### src/rtl/decoder_scan_nx2n.sv
// Registered N-to-2^N one-hot decoder with an auto-scan mode that walks the
// asserted line through all outputs, holding each for DWELL cycles.
module decoder_scan_nx2n #(
  parameter int unsigned N     = 3,
  parameter int unsigned DWELL = 4
) (
  input  logic                clk,
  input  logic                rst,
  input  logic                en,
  input  logic                mode,
  input  logic [N-1:0]        x1,
  input  logic                load,
  output logic [(1<<N)-1:0]   y1,
  output logic [N-1:0]        idx,
  output logic                wrap
);

  localparam int unsigned W  = 1 << N;
  localparam int unsigned CW = (DWELL > 1) ? $clog2(DWELL) : 1;

  typedef enum logic [1:0] {
    IDLE,
    DIRECT,
    SCAN
  } state_e;

  state_e          state_q;
  logic [CW-1:0]   cnt_q;
  logic [N-1:0]    idx_q;
  logic [W-1:0]    y_q;
  logic            wrap_q;

  logic [N-1:0]    idx_d;
  logic            last_line;
  logic            dwell_done;

  assign idx_d      = idx_q + N'(1);
  assign last_line  = (idx_q == N'(W - 1));
  assign dwell_done = (cnt_q == CW'(DWELL - 1));

  // State is chosen fresh from en/mode every edge; scan entry restarts the dwell.
  always_ff @(posedge clk or posedge rst) begin
    if (rst) begin
      state_q <= IDLE;
      cnt_q   <= '0;
      idx_q   <= '0;
      y_q     <= '0;
      wrap_q  <= 1'b0;
    end else begin
      wrap_q <= 1'b0;
      if (!en) begin
        state_q <= IDLE;
        y_q     <= '0;
      end else if (!mode) begin
        state_q <= DIRECT;
        idx_q   <= x1;
        y_q     <= W'(1) << x1;
        cnt_q   <= '0;
      end else begin
        state_q <= SCAN;
        if (state_q != SCAN) begin
          cnt_q <= '0;
          y_q   <= W'(1) << idx_q;
        end else if (load) begin
          idx_q <= x1;
          cnt_q <= '0;
          y_q   <= W'(1) << x1;
        end else if (dwell_done) begin
          cnt_q  <= '0;
          idx_q  <= idx_d;
          y_q    <= W'(1) << idx_d;
          wrap_q <= last_line;
        end else begin
          cnt_q <= cnt_q + CW'(1);
        end
      end
    end
  end

  assign y1   = y_q;
  assign idx  = idx_q;
  assign wrap = wrap_q;

endmodule

### config.mk
export PLATFORM = asap7
export DESIGN_NAME = decoder_scan_nx2n
export DESIGN_NICKNAME = d
export VERILOG_FILES = /design/src/rtl/decoder_scan_nx2n.sv
export SDC_FILE = /design/constraint.sdc
export NUM_CORES = 1
export LEC_CHECK = 0
export ABC_AREA = 1
export BUFFER_PORTS_ARGS = -buffer_cell BUFx4_ASAP7_75t_R
export CORE_UTILIZATION = 40
export CORNER = TC
export DETAILED_ROUTE_END_ITERATION = 6
export SLEW_MARGIN = 20
export SYNTH_ARGS = -nofsm -noshare
export SYNTH_HDL_FRONTEND = slang
export SYNTH_SLANG_ARGS = --single-unit
### constraint.sdc
# times in ps, capacitances in fF
create_clock -name clk -period 270 [get_ports clk]
set_input_delay 81 -clock clk [delete_from_list [all_inputs] [get_ports clk]]
set_output_delay 81 -clock clk [all_outputs]
set_load 3 [all_outputs]
==> summary.txt, run 1 <==
Timing
  – Worst-Margin Slew: 144.4 ps
  – Crit path time final: 262.0 ps
  – Crit share post-route: 97.03%
  – Fmax achieved: 3817 MHz
  – Final setup violating endpoints: 0
  – Slew headroom: 54.88%
  – Max-slew violations: 0
  – Skew final: 3.823 ps
  – RSZ-0062 raised after global routing: no
  – Final hold violations: 0
  – Setup TNS: 0 ps

Pwr
  – Pwr/cell area: 8187 nW/um2
  – Worst VDD drop: 1.520 mV
  – Clock power share: 17.1%
  – Tot Pwr: 0.0002011 W
  – Psw: 0.00009018 W
  – LEAKAGE: 18.22 nW
  – Sequential power share: 35.0%
  – P_int: 0.0001109 W
  – Switching share of power: 44.84%
  – Combinational share of power: 47.9%

Clocking
  – Hold_buf cts: 0
  – Cts bufs inserted: 3
  – Buffer count from post-CTS setup fixing: 0
  – H-tree depth: 1
  – Worst-path clk slew: 30 ps
  – CTS tree: built
  – Clock root buffer: BUFx2
  – Clk buf depth: 2
  – CTS sink count: 16
  – Clk Latency, worst-skew pair: 45 ps
  – Post-cts resize count: 0

Global routing
  – Total gr overflow: 0
  – GRT Total Usage: 5.863%
  – Grt M2 use: 12.78%
  – Wire length of the first global-routing pass: 632 um
  – GR Layer Usage M4: 1.485%
  – GRT busiest layer: M2
  – GR Layer Usage M3: 11.99%
  – Vias in the first global route: 1362
  – Pin count of the biggest net entering global routing: 17

Finish
  – Register Area: 6.065 um2
  – Area grow syn2layout: 20.19%
  – Ratio of cells with drive above 1 in the final layout: 28.93%
  – Ant diodes: 0
  – Nets: 207
  – # fillers: 292
  – Area of the multi-input gates: 12.09 um2

Drt
  – Initial DRC Count: 20
  – DR vias: 1427
  – Pre-antenna DRT Iters: 2
  – Final wirelength: 371 um
  – Vias per cell: 5.731
  – Antenna-violating nets left: 0
  – DR WL/cell: 1.490 um
  – # DRC: 0

Floorplan
  – Die Height: 9.148 um
  – Ports: 20
  – Initial Util: 41.16%
  – Core Footprint: 49.66 um2
  – Die X: 9.148 um
  – Row cnt: 26
  – Die area: 83.69 um2

Placement
  – Placer Congestion: 0.5099
  – DP HPWL: 305.7 um
  – Port bufs: 19

Critical path
  – Crit path max-delay cell type: DFFASRHQNx1
  – Flop2flop setup slack: 32 ps
  – Startpoint Class: register
  – CP Class: reg -> out
  – Critical path arrival: 181 ps
  – Critical Path RT: 189 ps
  – CP Max Fanout: 5
  – Critical Path Max Stage Delay: 76 ps
  – Critical path, cell by cell: INVx2 > BUFx4
  – CP endpoint kind: output pin

Synthesis
  – Ys Warns: 1
  – Most instantiated library cell after synthesis: OAI21x1
  – Synth top area cells: DFFASRHQNx1 (30%), OAI21x1 (13%), AOI21x1 (12%)
  – Seq/Total Area, Yosys: 29.67%
  – Synth cell count leaders: OAI21x1 (22), AOI21x1 (21), INVx1 (18)
  – Synth area leader: DFFASRHQNx1
  – Number of synthesized register bits: 16
  – Unique masters post-synth: 27
  – Synth async-reset ratio: 100.0%
  – Syn avg cell area: 0.1270 um2
  – Yosys top cell area share: 29.67%
  – Primary FF master, synth: DFFASRHQNx1
  – Mapped Area: 20.44 um2
  – Cells after synthesis: 161

Min path
  – Min-delay worst type: reg -> reg

Status
  – Outcome: finished clean

Flow run
  – Max Cap Viol: 0
==> layer usage <==
layer  wire (um)  up-vias
M1             -      577
M2           146      796
M3           193       39
M4            16       15
M5            13        0
M6             0        0
M7             0        -
==> worst max-delay path: cells and delay by family (launching register included) <==
kind | cells | cell delay (ps)
buffers and inverters | 2 | 60
DFF | 1 | 76
==> final cells by class <==
class                      instances  share of cell area (%)
inverter                          24                   4.748
multi-input combinational        109                   49.20
tap                               52                   6.172
sequential                        16                   24.69
timing repair buffer              29                   11.45
clock buffer                       3                  0.8902
tie                               16                   2.849
==> power groups by stage <==
stage	combinational (W)	clock [W]	sequential, W
final	0.0000963	0.0000344	0.0000704
after CTS	0.0000970	0.0000353	0.0000704
after global placement	0.0000960	0	0.0000717
after floorplan	0.0000783	0	0.0000686
after detailed placement	0.0000968	0	0.0000721
after global routing	0.000101	0.0000374	0.0000711
==> stage by stage <==
step / utilization (%) / cell area [um2] / setup slack [ps] / cells / hold slack (ps)
2_1_floorplan: - / 21.10 / 29.80 / 176 / 68.51
3_3_place_gp: 49.03 / 24.35 / 10.08 / 246 / 69.98
3_5_place_dp: 49.03 / 24.35 / 4.132 / 246 / 71.89
4_1_cts: 49.47 / 24.57 / 6.741 / 249 / 70.47
5_1_grt: 49.47 / 24.57 / 1.729 / 249 / 71.14
6_report: 49.47 / 24.57 / 8.022 / 249 / 70.17
==> worst paths after layout <==
path | start | to | depth (start not counted)
hold / removal | y1[3]$_DFFE_PP0P_ | y1[3]$_DFFE_PP0P_ | 2
setup / recovery | idx[0]$_DFFE_PP0P_ | idx[0] | 2
hold reg to reg | y1[3]$_DFFE_PP0P_ | y1[3]$_DFFE_PP0P_ | 2
setup reg to reg | cnt_q[0]$_DFFE_PP0P_ | y1[6]$_DFFE_PP0P_ | 6
max in group asynchronous | rst | idx[0]$_DFFE_PP0P_ | 2
min in group asynchronous | rst | y1[4]$_DFFE_PP0P_ | 2
==> sequential cells by signal, indices dropped and copies added, names as in the netlist <==
| name | cells |
|---|---|
| y1 | 8 |
| wrap | 1 |
| cnt_q | 2 |
| idx | 3 |
| state_q | 2 |
==> cells by family after synthesis <==
logic type,after synthesis,share of synthesized area [%]
buffers and inverters,35,10.98
xor gates and xnor gates,1,0.7846
and+or+nand+nor,59,30.74
DFF,16,29.67
AOI/OAI and AO/OA,49,27.60
other,1,0.2140
==> layout by cell type, fill, tap and decap left out <==
master and instances:
AND2x2 6, AND2x4 2, AND3x1 5, AND4x1 5, AO21x1 2, AOI21x1 21, AOI22x1 1, BUFx2 3
BUFx3 10, BUFx4 19, DFFASRHQNx1 16, INVx1 18, INVx2 4, INVx3 2, NAND2x1 10, NAND2x2 2
NAND3x1 7, NOR2x1 15, NOR2x2 4, NOR3x1 1, OA21x2 3, OAI21x1 22, OR2x2 1, OR3x1 1
TIEHIx1 16, XOR2x2 1
(Power assumes the default switching activity.)
==> run 2, diff against run 1 <==
- BUFFER_PORTS_ARGS: -buffer_cell BUFx4_ASAP7_75t_R -> unset
- CORE_UTILIZATION: 40 -> 63
- DONT_BUFFER_PORTS: unset -> 1
- PLACE_DENSITY: unset -> 0.81
==> summary.txt, run 2 (same netlist as run 1, synthesis figures left out) <==
Global routing
  – Pin count of the biggest net entering global routing: 17 (unchanged)
  – Vias in the first global route: 1306 (-4.1%)
  – Total gr overflow: 0 (unchanged)
  – Wire length of the first global-routing pass: 603 um (-4.6%)
  – GRT Total Usage: 7.935% (+2.1 points)

Drt
  – Antenna-violating nets left: 0 (unchanged)
  – # DRC: 0 (unchanged)
  – Final wirelength: 358 um (-3.5%)
  – DR WL/cell: 1.665 um (+12%)
  – Routed M4 length: 39 um (+140%)
  – Initial DRC Count: 16 (-20%)
  – M2 wire length: 120 um (-18%)
  – DR vias: 1356 (-5.0%)
  – WL M3: 192 um (-0.52%)
  – Vias per cell: 6.307 (+10%)
  – Pre-antenna DRT Iters: 4 (+2)

Timing
  – Crit share post-route: 89.66% (-7.4 points)
  – Final setup violating endpoints: 0 (unchanged)
  – Fmax achieved: 4131 MHz (+8.2%)
  – Crit path time final: 242.1 ps (-19.89 ps)
  – Final hold violations: 0 (unchanged)
  – RSZ-0062 raised after global routing: no
  – Max-slew violations: 0 (unchanged)
  – Setup TNS: 0 ps (unchanged)
  – Worst-Margin Slew: 141.7 ps (-2.676 ps)
  – Skew final: 3.568 ps (-0.2545 ps)
  – Slew headroom: 55.71% (+0.84 points)
  – PnR worst setup slack: 27.91 ps (+19.89 ps)

Clocking
  – H-tree depth: 1 (unchanged)
  – Clk buf depth: 2 (unchanged)
  – CTS tree: built
  – Cts bufs inserted: 3 (unchanged)
  – Buffer count from post-CTS setup fixing: 0 (unchanged)
  – Worst-path clk slew: 30 ps (about the same)
  – Post-cts resize count: 0 (unchanged)
  – CTS sink count: 16 (unchanged)
  – Hold_buf cts: 0 (unchanged)
  – Clk Latency, worst-skew pair: 45 ps (about the same)
  – Clock root buffer: BUFx2

Pwr
  – Sequential power share: 34.5% (-0.5 points)
  – P_int: 0.0001137 W (+2.5%)
  – Psw: 0.00008518 W (-5.5%)
  – LEAKAGE: 15.02 nW (-18%)
  – Pwr/cell area: 8997 nW/um2 (+9.9%)
  – Clock power share: 23.7% (+6.6 points)
  – Combinational share of power: 41.9% (-6.0 points)
  – Switching share of power: 42.83% (-2.0 points)
  – Worst VDD drop: 4.567 mV (+200%)

Finish
  – Commonest non-fill, non-tap cell in the layout: OAI21x1
  – Max reg flops: 8 (unchanged)
  – Area grow syn2layout: 8.132%
  – Ant diodes: 0 (unchanged)
  – Ratio of cells with drive above 1 in the final layout: 20.00% (-8.9 points)
  – Nets: 184 (-11%)
  – Non-filler instance count after layout: 215 (-14%)
  – Post-route cell area: 22.10 um2 (-10%)
  – Most frequent cells in the layout: OAI21x1 (22), AOI21x1 (21), INVx1 (18)

Min path
  – Min-delay worst type: in -> reg
  – HP Start: load

Placement
  – Port bufs: 0 (-19)
  – DP HPWL: 289.7 um (-5.2%)
  – Placer Congestion: 0.5033 (-1.3%)
  – Placed cell areas: 21.71 um2 (-11%)
  – Placed cell count: 211 (-14%)
  – Pre-CTS setup slack: 30.31 ps (+26.18 ps)

Floorplan
  – Ports: 20 (unchanged)
  – Die area: 59.23 um2 (-29%)
  – Row cnt: 20 (-23%)
  – Core Footprint: 30.62 um2 (-38%)
  – Initial Util: 66.76% (+26 points)
  – Die X: 7.696 um (-16%)
  – Die Height: 7.696 um (-16%)

Critical path
  – Crit path max-delay family: flip-flops
  – CP bufs+invs: 1 (-1)
  – CP Max Fanout: 5 (unchanged)
  – Critical path, cell by cell: INVx2
  – CP Class: reg -> out
  – Crit path max-delay cell type: DFFASRHQNx1
  – Startpoint Class: register
  – CP endpoint kind: output pin
  – Critical Path Max Stage Delay: 81 ps (+5 ps)
  – Worst Setup SP: idx[0]$_DFFE_PP0P_
  – Critical path arrival: 161 ps (-20 ps)
  – Critical Path RT: 189 ps (about the same)
  – Worst reg2reg startpoint: cnt_q[1]$_DFFE_PP0P_

Flow run
  – Max Cap Viol: 0 (unchanged)

Status
  – Outcome: finished clean
[run 2: power by group through the flow]
stage	clock, W	combinational, W	sequential (W)
after floorplan	0	0.0000783	0.0000686
after global placement	0	0.0000816	0.0000700
after detailed placement	0	0.0000830	0.0000703
after CTS	0.0000475	0.0000832	0.0000687
after global routing	0.0000502	0.0000868	0.0000693
final	0.0000471	0.0000832	0.0000686
[run 2: layout make-up]
cell class / instances / area, um2
clock buffers: 4 / 0.3937
fillers: 164 / 8.515
inverters: 24 / 1.166
multi-input cells: 109 / 12.09
flip-flops and latches: 16 / 6.065
well taps: 40 / 1.166
tie cells: 16 / 0.6998
repair buffers: 6 / 0.5249
[run 2: final timing paths]
path | endpoint | slack (ps) | cells past startpoint
min | wrap$_DFF_PP0_ | 30 | 1
min reg2reg | y1[6]$_DFFE_PP0P_ | 69 | 2
max | idx[0] | 28 | 1
max in group asynchronous | y1[1]$_DFFE_PP0P_ | 195 | 1
max reg2reg | y1[5]$_DFFE_PP0P_ | 37 | 5
min in group asynchronous | state_q[1]$_DFF_PP0_ | 49 | 1
[run 2: routing by layer]
layer  part of all wire (%)  vias to the layer above  global-route usage [%]
M7                        0                        -                       0
M6                        0                        0                       0
M5                      1.4                        0                   1.515
M4                       11                       11                   2.968
M3                       54                       74                   17.04
M2                       34                      739                   16.81
M1                        -                      532                       -
[run 2: stage by stage]
step / util (%) / power (W) / hold WS, ps
global route: 72.19 / 0.0002064 / 27.66
detailed placement: 70.90 / 0.0001533 / 71.15
CTS: 72.19 / 0.0001993 / 29.00
global placement: 70.90 / 0.0001516 / 69.99
floorplan: - / 0.0001469 / 68.51
finish: 72.19 / 0.0001989 / 30.22
